### config.mk
export PLATFORM = ihp-sg13g2
export DESIGN_NAME = io_responder
export DESIGN_NICKNAME = d
export VERILOG_FILES = /design/src/rtl/io_pkg.sv /design/src/rtl/io_tx_fifo.sv /design/src/rtl/io_responder.sv
export SDC_FILE = /design/constraint.sdc
export NUM_CORES = 1
export LEC_CHECK = 0
export ABC_AREA = 1
export BUFFER_PORTS_ARGS = -buffer_cell sg13g2_buf_4
export CAP_MARGIN = 10
export CORE_ASPECT_RATIO = 2
export CORE_MARGIN = 24
export CORE_UTILIZATION = 54
export CTS_CLUSTER_DIAMETER = 50
export CTS_CLUSTER_SIZE = 8
export DETAILED_ROUTE_END_ITERATION = 10
export PLACE_DENSITY_LB_ADDON = 0.08
export SYNTH_ARGS = -nofsm -noshare
export SYNTH_HDL_FRONTEND = slang
export SYNTH_HIERARCHICAL = 1
export SYNTH_SLANG_ARGS = --single-unit
export TNS_END_PERCENT = 1
### constraint.sdc
create_clock -name clk -period 1.5 [get_ports clk]
set_input_delay 0.3 -clock clk [delete_from_list [all_inputs] [get_ports clk]]
set_output_delay 0.3 -clock clk [all_outputs]
set_load 0.005 [all_outputs]
### src/rtl/io_pkg.sv
// Shared constants for the IO responder: address map, status bit positions and default TX FIFO depth.
package io_pkg;

    localparam logic [15:0] ADDR_LED         = 16'h1000;
    localparam logic [15:0] ADDR_UART_DATA   = 16'h2000;
    localparam logic [15:0] ADDR_UART_STATUS = 16'h2001;
    localparam logic [15:0] ADDR_TICK        = 16'h4000;

    localparam int STAT_TX_FULL    = 0;
    localparam int STAT_RX_AVAIL   = 1;
    localparam int STAT_RX_OVERRUN = 2;

    localparam int TX_DEPTH_DEFAULT = 4;

    typedef enum logic [2:0] {
        SEL_NONE,
        SEL_LED,
        SEL_UART_DATA,
        SEL_UART_STATUS,
        SEL_TICK
    } io_sel_e;

    function automatic io_sel_e decode_addr(input logic [15:0] addr);
        case (addr)
            ADDR_LED:         return SEL_LED;
            ADDR_UART_DATA:   return SEL_UART_DATA;
            ADDR_UART_STATUS: return SEL_UART_STATUS;
            ADDR_TICK:        return SEL_TICK;
            default:          return SEL_NONE;
        endcase
    endfunction

endpackage

### src/rtl/io_tx_fifo.sv
// Byte FIFO feeding the TX sink; registered storage, no fall-through, push accepted on full when a pop frees a slot.
module io_tx_fifo #(
    parameter int DEPTH = 4
) (
    input  logic       clk,
    input  logic       resetq,
    input  logic       push,
    input  logic [7:0] push_data,
    input  logic       pop,
    output logic [7:0] pop_data,
    output logic       full,
    output logic       empty
);

    localparam int AW = $clog2(DEPTH);

    logic [7:0]  mem_q [DEPTH];
    logic [AW-1:0] wr_ptr_q, wr_ptr_d;
    logic [AW-1:0] rd_ptr_q, rd_ptr_d;
    logic [AW:0]   count_q, count_d;
    logic          push_ok;
    logic          pop_ok;

    assign full     = (count_q == (AW+1)'(DEPTH));
    assign empty    = (count_q == '0);
    assign pop_ok   = pop && !empty;
    assign push_ok  = push && (!full || pop_ok);
    assign pop_data = mem_q[rd_ptr_q];

    always_comb begin
        wr_ptr_d = wr_ptr_q;
        rd_ptr_d = rd_ptr_q;
        count_d  = count_q;
        if (push_ok) wr_ptr_d = wr_ptr_q + AW'(1);
        if (pop_ok)  rd_ptr_d = rd_ptr_q + AW'(1);
        case ({push_ok, pop_ok})
            2'b10:   count_d = count_q + (AW+1)'(1);
            2'b01:   count_d = count_q - (AW+1)'(1);
            default: count_d = count_q;
        endcase
    end

    always_ff @(posedge clk or negedge resetq) begin
        if (!resetq) begin
            wr_ptr_q <= '0;
            rd_ptr_q <= '0;
            count_q  <= '0;
        end else begin
            wr_ptr_q <= wr_ptr_d;
            rd_ptr_q <= rd_ptr_d;
            count_q  <= count_d;
        end
    end

    // Storage needs no reset: entries are only visible once count covers them.
    always_ff @(posedge clk) begin
        if (push_ok) mem_q[wr_ptr_q] <= push_data;
    end

endmodule

### src/rtl/io_responder.sv
// IO responder: LED register, TX FIFO / RX byte port with status, and an optional tick counter
// (enabled by defining IO_TICK_COUNTER_EN).
module io_responder
    import io_pkg::*;
#(
    parameter int WIDTH    = 16,
    parameter int TX_DEPTH = TX_DEPTH_DEFAULT
) (
    input  logic             clk,
    input  logic             resetq,
    input  logic             io_rd,
    input  logic             io_wr,
    input  logic [15:0]      io_addr,
    input  logic [WIDTH-1:0] io_dout,
    output logic [WIDTH-1:0] io_din,
    output logic             io_ready,
    output logic [7:0]       leds,
    output logic [7:0]       tx_data,
    output logic             tx_valid,
    input  logic             tx_ready,
    input  logic [7:0]       rx_data,
    input  logic             rx_valid
);

    io_sel_e          sel;
    logic             tx_full, tx_empty, tx_pop, tx_push;
    logic             wr_en, rd_en, rx_read, stat_read;
    logic [WIDTH-1:0] rd_data, status, tick_val;

    logic [WIDTH-1:0] io_din_q, io_din_d;
    logic [7:0]       leds_q, leds_d;
    logic [7:0]       rx_byte_q, rx_byte_d;
    logic             rx_avail_q, rx_avail_d;
    logic             rx_overrun_q, rx_overrun_d;

    assign sel       = decode_addr(io_addr);
    assign tx_valid  = !tx_empty;
    assign tx_pop    = tx_valid && tx_ready;
    assign io_ready  = !(io_wr && (sel == SEL_UART_DATA) && tx_full && !tx_pop);
    assign wr_en     = io_wr && io_ready;
    assign rd_en     = io_rd && !io_wr;
    assign tx_push   = wr_en && (sel == SEL_UART_DATA);
    assign rx_read   = rd_en && (sel == SEL_UART_DATA);
    assign stat_read = rd_en && (sel == SEL_UART_STATUS);

    io_tx_fifo #(.DEPTH(TX_DEPTH)) u_tx_fifo (
        .clk       (clk),
        .resetq    (resetq),
        .push      (tx_push),
        .push_data (io_dout[7:0]),
        .pop       (tx_pop),
        .pop_data  (tx_data),
        .full      (tx_full),
        .empty     (tx_empty)
    );

    always_comb begin
        status                  = '0;
        status[STAT_TX_FULL]    = tx_full;
        status[STAT_RX_AVAIL]   = rx_avail_q;
        status[STAT_RX_OVERRUN] = rx_overrun_q;
        rd_data = '0;
        case (sel)
            SEL_LED:         rd_data = WIDTH'(leds_q);
            SEL_UART_DATA:   rd_data = WIDTH'(rx_byte_q);
            SEL_UART_STATUS: rd_data = status;
            SEL_TICK:        rd_data = tick_val;
            default:         rd_data = '0;
        endcase
    end

    // A new byte always lands; it only counts as an overrun if the old one was unread and not being read now.
    always_comb begin
        io_din_d     = rd_en ? rd_data : io_din_q;
        leds_d       = (wr_en && sel == SEL_LED) ? io_dout[7:0] : leds_q;
        rx_byte_d    = rx_valid ? rx_data : rx_byte_q;
        rx_avail_d   = rx_valid ? 1'b1 : (rx_read ? 1'b0 : rx_avail_q);
        rx_overrun_d = rx_overrun_q;
        if (rx_valid && rx_avail_q && !rx_read) rx_overrun_d = 1'b1;
        else if (stat_read)                     rx_overrun_d = 1'b0;
    end

    always_ff @(posedge clk or negedge resetq) begin
        if (!resetq) begin
            io_din_q     <= '0;
            leds_q       <= '0;
            rx_byte_q    <= '0;
            rx_avail_q   <= 1'b0;
            rx_overrun_q <= 1'b0;
        end else begin
            io_din_q     <= io_din_d;
            leds_q       <= leds_d;
            rx_byte_q    <= rx_byte_d;
            rx_avail_q   <= rx_avail_d;
            rx_overrun_q <= rx_overrun_d;
        end
    end

`ifdef IO_TICK_COUNTER_EN
    logic [WIDTH-1:0] tick_q, tick_d;

    assign tick_d   = (wr_en && sel == SEL_TICK) ? '0 : tick_q + WIDTH'(1);
    assign tick_val = tick_q;

    always_ff @(posedge clk or negedge resetq) begin
        if (!resetq) tick_q <= '0;
        else         tick_q <= tick_d;
    end
`else
    assign tick_val = '0;
`endif

    assign io_din = io_din_q;
    assign leds   = leds_q;

endmodule

==> results.yml, run 1 <==
logic_synthesis:
  syn_area_per_cell_um2: 16.3
  yosysSeqAreaShare_pct: 54.6
  netlist.area_leader.share_pct: 54.6
  syn_inst: 358
  synth_cell_types: 25
  yosys.area.top_type: "dfrbpq_1"
  syn_area_um2: 5830
  yosys_warnings: 4
  synth_area_leaders: "dfrbpq_1 (55%), nand2_1 (9.7%), o21ai_1 (5.9%)"
  synth_seq_cells: 65
route:
  drt-metal2-wl_um: 7130
  vias: 2801
  via_per_inst: 5.47
  routed_wl_um: 12100
  wl_per_cell_um: 23.6
  drc_errors: 0
  drtIter0Drc: 188
  wl_metal4_um: 731
  first_pass_iters: 4
  postRouteAntennaNets: 0
  dr_wl_metal3_um: 4220
timing:
  drv_fanout: 1
  timing.final.crit_period_ns: 1.45
  setup_viol_count_final: 0
  worst_hold_slack_ns: 0.200
  fmax_mhz: 689
  skew_ns: 0.00271
  finalHoldViolCount: 0
  finalWorstSetupSlack_ns: 0.0490
  maxSlewHeadroom_pct: 80.6
  rsz0062_at_grt: "true"
  report.final.slew_viol_count: 0
  worst_pin_slew_ns: 0.487
  tns_ns: 0
  finalCritPeriodShare_pct: 96.7
placement:
  place_hpwl_um: 9500
  dp.cells: 474
  place_area_um2: 7090
  post-place-ws_ns: -0.155
  gp_congestion: 0.485
  io_buffers: 63
global_route:
  grtUsageTotal_pct: 7.41
  grt_max_degree: 17
  grt.overflow.total: 0
  antenna_found_initial: 0
  grt_pass1_wl_um: 18700
  grt_pass1_vias: 2747
floorplan:
  die_h_um: 195
  io_pins: 80
  taps: 0
  die_w_um: 121
  rows: 38
  die-area_um2: 23700
  core_um2: 10500
  start_util_pct: 55.2
setup_path:
  worstSetupPathType: "reg -> reg"
  critPathBufInv: 4
  cp_slowest_cell: "dfrbpq_2"
  worstSetupStartpointType: "flop"
  reg2regPathDepth: 12
  worst-endpoint-arrival_ns: 1.61
  path_max_fanout: 6
  r2r_setup_slack_ns: 0.05
  crit_chain: "nor2_2 -> inv_2 -> nor2_2 -> nor2b_2 -> nor2_2 -> nor3_1 -> nand2_2 -> inv_1 -> nand3_1 -> buf_1 -> buf_4 -> o21ai_1"
  end_kind: "flop"
  r2r-end: "u_tx_fifo/mem_q[2][3]"
  critPathTopFamily: "simple AND/OR/NAND/NOR gates"
  critPathMaxStageDelay_ns: 0.19
  timing.rr.start: "u_tx_fifo/count_q[1]"
  critPathMostFrequentCell: "nor2_2"
  worstPathRequired_ns: 1.66
layout:
  drive_above_1_share_pct: 26.4
  syn_to_final_growth_pct: 37.1
  layout_common_cells: "nand2_1 (77), buf_4 (70), dfrbpq_1 (63)"
  nets: 545
  stdcell_count: 512
  final_common_cell: "nand2_1"
  fin_area_um2: 7990
  num_antenna_cells: 0
worst_hold_path:
  hold_start: "rx_data[1]"
  hold_depth: 2
  whs_endpoint: "rx_byte_q[1]"
  hp-class: "in -> reg"
cts:
  cts_tree: "done"
  cts_sinks: 65
  clk_path_buf_depth: 2
  cts.reportedPaths.clkPinSlew_ns: 0.03
  root_buffer: "buf_8"
  cts_made_buffers: 17
  insertion_delay_ns: 0.29
  h-tree-depth: 4
status:
  violations: "max-fanout violations"
  outcome: "finished with violations"
pwr:
  ir_drop_v: 0.00718
  power_density_nw_per_um2: 687
  power_leakage_nw: 222
job:
  maxCapViolCount: 0
sequential cells by signal, indices dropped and copies added (netlist names):
| signal | cells |
|---|---|
| u_tx_fifo/rd_ptr_q | 2 |
| u_tx_fifo/wr_ptr_q | 2 |
| u_tx_fifo/count_q | 3 |
| leds | 8 |
| rx_overrun_q | 1 |
| rx_avail_q | 1 |
| io_din | 8 |
| u_tx_fifo/mem_q | 32 |
| rx_byte_q | 8 |
report_power, final:
group	switching (mW)	internal [mW]	total (mW)
clock network	0.637	1.62	2.26
logic	0.371	0.335	0.706
registers	0.0592	2.46	2.52
metrics by stage:
step / power [mW] / utilization, %
2_1_floorplan: 2.88 / -
3_3_place_gp: 3.20 / 67.2
3_5_place_dp: 3.21 / 67.2
4_1_cts: 5.51 / 75.5
5_1_grt: 5.69 / 75.8
6_report: 5.49 / 75.8
Yosys cell counts:
cell and n:
buf_8 2, o21ai_1 38, nor2_2 11, nand2_2 21
inv_1 28, buf_2 3, and2_1 1, xor2_1 1
tiehi 1, xnor2_1 5, nor2_1 14, nor2b_2 1
nand3_1 12, nor3_1 5, nand4_1 11, mux2_1 8
nand3b_1 1, a22oi_1 8, nor2b_1 4, buf_4 8
dfrbpq_1 65, a21oi_1 20, buf_1 11, tielo 1
nand2_1 78
cells by family (layout without fill, tap and decap cells):
| kind of cell | Yosys count | count (layout) | share of synthesized area [%] |
|---|---|---|---|
| xor+xnor | 6 | 6 | 1.49 |
| mux | 8 | 8 | 2.49 |
| compound gates | 66 | 66 | 10.5 |
| buf+inv | 52 | 168 | 7.25 |
| flops | 65 | 65 | 54.6 |
| other cells | 2 | 40 | 0.249 |
| simple gates | 159 | 159 | 23.4 |
worst max-delay path by stage:
stage                                      from               endpoint  slack (ns)  cells past startpoint
after floorplan                      io_addr[8]  u_tx_fifo/mem_q[1][0]        0.09                     10
after global placement              io_addr[10]  u_tx_fifo/mem_q[2][6]       -0.13                     11
after detailed placement            io_addr[10]  u_tx_fifo/mem_q[2][6]       -0.15                     11
after CTS                 u_tx_fifo/rd_ptr_q[0]             tx_data[3]      0.0008                      5
after global routing       u_tx_fifo/count_q[1]  u_tx_fifo/mem_q[2][6]       -0.14                     11
final                      u_tx_fifo/count_q[1]  u_tx_fifo/mem_q[2][3]        0.05                     12
routing by layer:
| layer | part of all wire [%] | track usage, % |
|---|---|---|
| Metal2 | 59 | 21.7 |
| Metal5 | 0 | 0 |
| Metal4 | 6.1 | 0.270 |
| Metal3 | 35 | 8.96 |
timing repair:
item / in CTS / in global routing
setup endpoints to repair: 16 / 26
cloned: 0 / 0
gates resized for setup: 9 / 3
setup buffers: 3 / 3
hold endpoints to repair: 0 / 0
hold buffers: 0 / 0
pin swaps: 3 / 2
area by class of cell:
class | count | area [µm²]
Sequential cell | 65 | 3190
Fill cell | 465 | 2560
Multi-Input combinational cell | 239 | 2220
Timing Repair Buffer | 108 | 1300
Clock buffer | 17 | 749
Tie cell | 40 | 290
Inverter | 28 | 156
Clock inverter | 15 | 81.6
(Power assumes the default switching activity.)
==> inputs of run 2 (changes only) <==
--- a/config.mk
+++ b/config.mk
@@ -5,12 +5,12 @@
 export SDC_FILE = /design/constraint.sdc
 export NUM_CORES = 1
 export LEC_CHECK = 0
-export ABC_AREA = 1
+export ABC_AREA = 0
 export BUFFER_PORTS_ARGS = -buffer_cell sg13g2_buf_4
 export CAP_MARGIN = 10
 export CORE_ASPECT_RATIO = 2
 export CORE_MARGIN = 24
-export CORE_UTILIZATION = 54
+export CORE_UTILIZATION = 38
 export CTS_CLUSTER_DIAMETER = 50
 export CTS_CLUSTER_SIZE = 8
 export DETAILED_ROUTE_END_ITERATION = 10
==> run 2 against run 1 <==
The flow still finishes with violations (max-fanout violations). Clock power is essentially flat. Critical endpoint is now tx_data[7]. Cell count shrank 22%. Largest power group unchanged. Non-clock buffer count shrank 6. Largest cell class unchanged.
==> results.yml, run 2 <==
timing:
  maxSlewHeadroom_pct: 89.8
  drv_fanout: 1
  worst_pin_slew_ns: 0.255
  setup_viol_count_final: 0
  skew_ns: 0.00451
  finalHoldViolCount: 0
  fmax_mhz: 731
  rsz0062_at_grt: "false"
  report.final.slew_viol_count: 0
  timing.final.crit_period_ns: 1.37
  finalCritPeriodShare_pct: 91.2
  finalWorstSetupSlack_ns: 0.132
logic_synthesis:
  netlist.area_leader.share_pct: 56.7
  syn_area_um2: 5620
  synth_flop_cell: "dfrbpq_1"
  yosysMostFrequentCell: "dfrbpq_1"
  synth_seq_cells: 65
  syn_area_per_cell_um2: 22.8
  yosys_warnings: 4
  yosysSeqAreaShare_pct: 56.7
  syn_inst: 246
  synth_area_leaders: "dfrbpq_1 (57%), mux2_1 (16%), mux4_1 (5.4%)"
  yosys.area.top_type: "dfrbpq_1"
  synth_cell_types: 34
  synth_commonest_cells: "dfrbpq_1 (65), mux2_1 (50), nand2_1 (16), o21ai_1 (14), buf_1 (10)"
cts:
  cts.reportedPaths.clkPinSlew_ns: 0.03
  h-tree-depth: 4
  insertion_delay_ns: 0.29
  clk_path_buf_depth: 2
  cts_tree: "done"
  post-cts-setup-buffer-count: 0
  cts_made_buffers: 17
  cts_sinks: 65
  root_buffer: "buf_8"
pwr:
  power_leakage_nw: 462
  power_density_nw_per_um2: 664
  ir_drop_v: 0.00538
  total_power_mw: 5.22
global_route:
  antenna_found_initial: 0
  busiest_layer: "Metal2"
  grt_max_degree: 17
  metal3_usage_pct: 8.27
  grt.metal4_usage_pct: 0
  grt_use_metal2_pct: 14.9
  grt.overflow.total: 0
  grtUsageTotal_pct: 5.61
  grt_pass1_wl_um: 17300
  grt_pass1_vias: 2369
layout:
  syn_to_final_growth_pct: 40.0
  drive_above_1_share_pct: 27.4
  stdcell_count: 401
  fillers: 775
  layout_common_cells: "buf_4 (65), dfrbpq_1 (65), mux2_1 (50)"
  num_antenna_cells: 0
  largest_reg_flops: 32
  final_util_pct: 55.0
  top_register: "u_tx_fifo/mem_q"
  nets: 434
setup_path:
  worstPathRequired_ns: 1.20
  critPathBufInv: 2
  worst-endpoint-arrival_ns: 1.07
  worstSetupPathType: "reg -> out"
  critPathMostFrequentCell: "buf_4"
  cp_slowest_cell: "mux4_1"
  worstSetupStartpointType: "flop"
  critPathTopFamily: "buffers and inverters"
  end_kind: "output pin"
  crit_chain: "buf_4 -> mux4_1 -> buf_4"
  critPathMaxStageDelay_ns: 0.26
  path_max_fanout: 7
status:
  violations: "max-fanout violations"
  outcome: "finished with violations"
route:
  routed_wl_um: 11400
  vias: 2100
  postRouteAntennaNets: 0
  via_per_inst: 5.24
  wl_per_cell_um: 28.3
  first_pass_iters: 4
  drtIter0Drc: 85
  drc_errors: 0
floorplan:
  rows: 44
  start_util_pct: 39.3
  die_h_um: 220
  taps: 0
  die-area_um2: 29500
  core_um2: 14300
  io_pins: 80
  die_w_um: 134
placement:
  place_hpwl_um: 9330
  dp.cells: 369
  io_buffers: 63
  post-place-ws_ns: -0.252
  gp_congestion: 0.525
job:
  maxCapViolCount: 0
worst_hold_path:
  hp-class: "in -> reg"
-- run 2: worst register-to-register path, delay by kind of cell, from the launching register on --
family | cells | stage delay [ns]
flops | 1 | 0.24
buf+inv | 3 | 0.25
compound gates | 1 | 0.10
simple gates | 7 | 0.62
-- run 2: cell families (layout without fill, tap and decap cells) --
logic type | count (synthesis) | in the layout | share of synthesized area [%]
simple gates | 67 | 67 | 11.4
flops | 65 | 65 | 56.7
mux | 58 | 58 | 21.6
compound gates | 26 | 26 | 4.81
buf+inv | 23 | 140 | 3.97
xor+xnor | 5 | 5 | 1.29
other cells | 2 | 40 | 0.258
-- run 2: worst paths after layout --
kind	start	cells after the start	slack, ns	end
setup / recovery	u_tx_fifo/rd_ptr_q[0]	3	0.13	tx_data[7]
hold / removal	rx_data[7]	2	0.20	rx_byte_q[7]
setup reg to reg	u_tx_fifo/count_q[1]	11	0.15	u_tx_fifo/count_q[2]
hold reg to reg	u_tx_fifo/rd_ptr_q[1]	1	0.28	u_tx_fifo/rd_ptr_q[1]
max in group asynchronous	resetq	2	0.95	leds[2]
min in group asynchronous	resetq	1	0.22	rx_overrun_q
-- run 2: area by class of cell --
cell class / count / area [µm²] / area share [%]
sequential: 65 / 3180 / 40.5
multi-input combinational: 156 / 2220 / 28.2
timing repair buffer: 102 / 1310 / 16.6
clock buffer: 17 / 749 / 9.53
tie: 40 / 290 / 3.69
clock inverter: 15 / 81.6 / 1.04
inverter: 6 / 32.7 / 0.415
-- run 2: power breakdown --
part	switching, mW	internal [mW]
combinational	0.179	0.341
clock	0.646	1.62
sequential	0.0303	2.40
total	0.855	4.37
-- run 2: per-layer routing --
| layer | vias up | wire length [µm] |
|---|---|---|
| Metal2 | 888 | 6520 |
| Metal4 | 0 | 75 |
| Metal5 | - | 0 |
| Metal1 | 1197 | - |
| Metal3 | 15 | 4770 |
-- run 2: through the flow --
stage / TNS, ns / hold WS [ns] / instance area (µm²)
after floorplan: -0.0396 / 0.270 / 5900
after global placement: -5.88 / 0.269 / 7020
after detailed placement: -6.38 / 0.273 / 7020
after CTS: 0 / 0.182 / 7850
after global routing: 0 / 0.179 / 7860
final: 0 / 0.199 / 7860
-- run 2: what timing repair did --
| item | CTS | global route |
|---|---|---|
| setup endpoints to repair | 0 | 11 |
| resized for setup | 0 | 3 |
| hold buffers | 0 | 0 |
==> inputs of run 3 (changes only) <==
==> constraint.sdc (replaced) <==
create_clock -name clk -period 1.5 [get_ports clk]
set_input_delay 0.3 -clock clk [delete_from_list [all_inputs] [get_ports clk]]
set_output_delay 0.3 -clock clk [all_outputs]
set_load 0.1 [all_outputs]
==> run 3 against run 2 <==
The flow still finishes with violations (max-fanout violations). Core utilization down 0.25 points. Die area unchanged. Highest routed layer unchanged. Count of clock-buffer cells in the layout unchanged. First-iteration DRC count up 22%. Via count up 2.1%. Clock skew down 0.00089 ns. Setup slack worse by 0.033 ns. Total power up 1.3%. Critical path depth up 3.
==> results.yml, run 3 (synthesis gave the netlist of run 2 again) <==
timing:
  report.final.slew_viol_count: 0
  finalCritPeriodShare_pct: 93.4
  maxSlewHeadroom_pct: 90.8
  tns_ns: 0
  worst_pin_slew_ns: 0.230
  finalHoldViolCount: 0
  rsz0062_at_grt: "false"
  fmax_mhz: 714
  drv_fanout: 1
  timing.final.crit_period_ns: 1.40
  setup_viol_count_final: 0
  skew_ns: 0.00361
floorplan:
  core_um2: 14300
  die-area_um2: 29500
  io_pins: 80
  start_util_pct: 39.3
  taps: 0
  rows: 44
  die_h_um: 220
  die_w_um: 134
layout:
  nets: 432
  final_util_pct: 54.8
  num_antenna_cells: 0
  syn_to_final_growth_pct: 39.4
  drive_above_1_share_pct: 25.8
  fillers: 776
  top_register: "u_tx_fifo/mem_q"
  layout_common_cells: "buf_4 (63), dfrbpq_1 (63), mux2_1 (50)"
  largest_reg_flops: 32
pwr:
  power_density_nw_per_um2: 676
  ir_drop_v: 0.00356
  power_leakage_nw: 463
setup_path:
  end_kind: "output pin"
  worstSetupStartpointType: "primary input"
  r2r_setup_slack_ns: 0.18
  critPathBufInv: 2
  path_max_fanout: 2
  critPathTopFamily: "simple AND/OR/NAND/NOR gates"
  crit_chain: "buf_4 -> nor4_2 -> nand4_1 -> nor2_2 -> nand2b_1 -> buf_8"
  cp_slowest_cell: "nor4_2"
  worstSetupPathType: "in -> out"
  critPathMaxStageDelay_ns: 0.21
  worst-endpoint-arrival_ns: 1.10
  worstPathRequired_ns: 1.20
route:
  via_per_inst: 5.38
  vias: 2145
  drtIter0Drc: 104
  postRouteAntennaNets: 0
  routed_wl_um: 11000
  first_pass_iters: 4
  drc_errors: 0
  wl_per_cell_um: 27.6
cts:
  cts_tree: "done"
  cts.reportedPaths.clkPinSlew_ns: 0.03
  cts_made_buffers: 17
  h-tree-depth: 4
  insertion_delay_ns: 0.29
  root_buffer: "buf_8"
  clk_path_buf_depth: 2
  cts_sinks: 65
worst_hold_path:
  hp-class: "in -> reg"
status:
  violations: "max-fanout violations"
  outcome: "finished with violations"
global_route:
  grt_pass1_wl_um: 16800
  grt.overflow.total: 0
  grt_max_degree: 17
  grt_pass1_vias: 2354
  grtUsageTotal_pct: 5.51
  antenna_found_initial: 0
placement:
  gp_congestion: 0.542
  place_hpwl_um: 8850
  io_buffers: 63
job:
  maxCapViolCount: 0
-- run 3: changes by cell type in the layout (fill, tap and decap cells not counted), sizes merged --
cell  previous run  this run
buf            119       117
-- run 3: area by class of cell --
class,count,area [µm²],share of cell area [%]
flip-flops and latches,65,3190,40.7
multi-input cells,156,2200,28.1
repair buffers,100,1290,16.5
clock buffers,17,749,9.57
tie cells,40,290,3.71
clock inverters,15,81.6,1.04
inverters,6,32.7,0.417
-- run 3: worst reg2reg max path, delay by kind of cell (launching register included) --
family	cells	stage delay [ns]
AOI/OAI and AO/OA	1	0.05
buffers and inverters	3	0.30
and+or+nand+nor	6	0.63
DFF	1	0.22
-- run 3: stage by stage --
| step | hold WS, ns | cells | worst slack (ns) | total power [mW] | instance area (µm²) |
|---|---|---|---|---|---|
| floorplan | 0.270 | 284 | -0.0445 | 2.88 | 5890 |
| detailed placement | 0.274 | 365 | -0.155 | 3.04 | 6960 |
| CTS | 0.177 | 397 | 0.0144 | 5.33 | 7790 |
| global placement | 0.271 | 365 | -0.129 | 3.04 | 6960 |
| finish | 0.200 | 399 | 0.0996 | 5.29 | 7830 |
| global route | 0.172 | 399 | 0.00508 | 5.45 | 7830 |
-- run 3: repair_timing --
action | 4_1_cts | 5_1_grt
hold buffers | 0 | 0
gates resized for setup | 0 | 4
setup buffers | 0 | 3
endpoints found under the setup margin | 0 | 8
-- run 3: routing by layer --
layer   vias to the layer above  part of all wire [%]  wire [µm]  global-route usage [%]
Metal1                     1187                     -          -                       -
Metal2                      954                    54       5970                    13.5
Metal3                        4                    46       5050                    8.98
Metal4                        0                 0.054          6                       0
Metal5                        -                     0          0                       0
-- run 3: final timing paths --
check,start,to,cells past startpoint
worst max-delay path,io_addr[1],io_ready,6
min in group asynchronous,resetq,io_din[7],1
worst max register to register,u_tx_fifo/count_q[0],u_tx_fifo/count_q[1],10
worst min register to register,u_tx_fifo/rd_ptr_q[1],u_tx_fifo/rd_ptr_q[1],1
worst min-delay path,rx_data[2],rx_byte_q[2],2
max in group asynchronous,resetq,u_tx_fifo/wr_ptr_q[1],2
-- run 3: power breakdown --
part	internal, mW	switching (mW)
clock network	1.62	0.640
registers	2.41	0.0326
logic	0.347	0.245
total	4.38	0.918
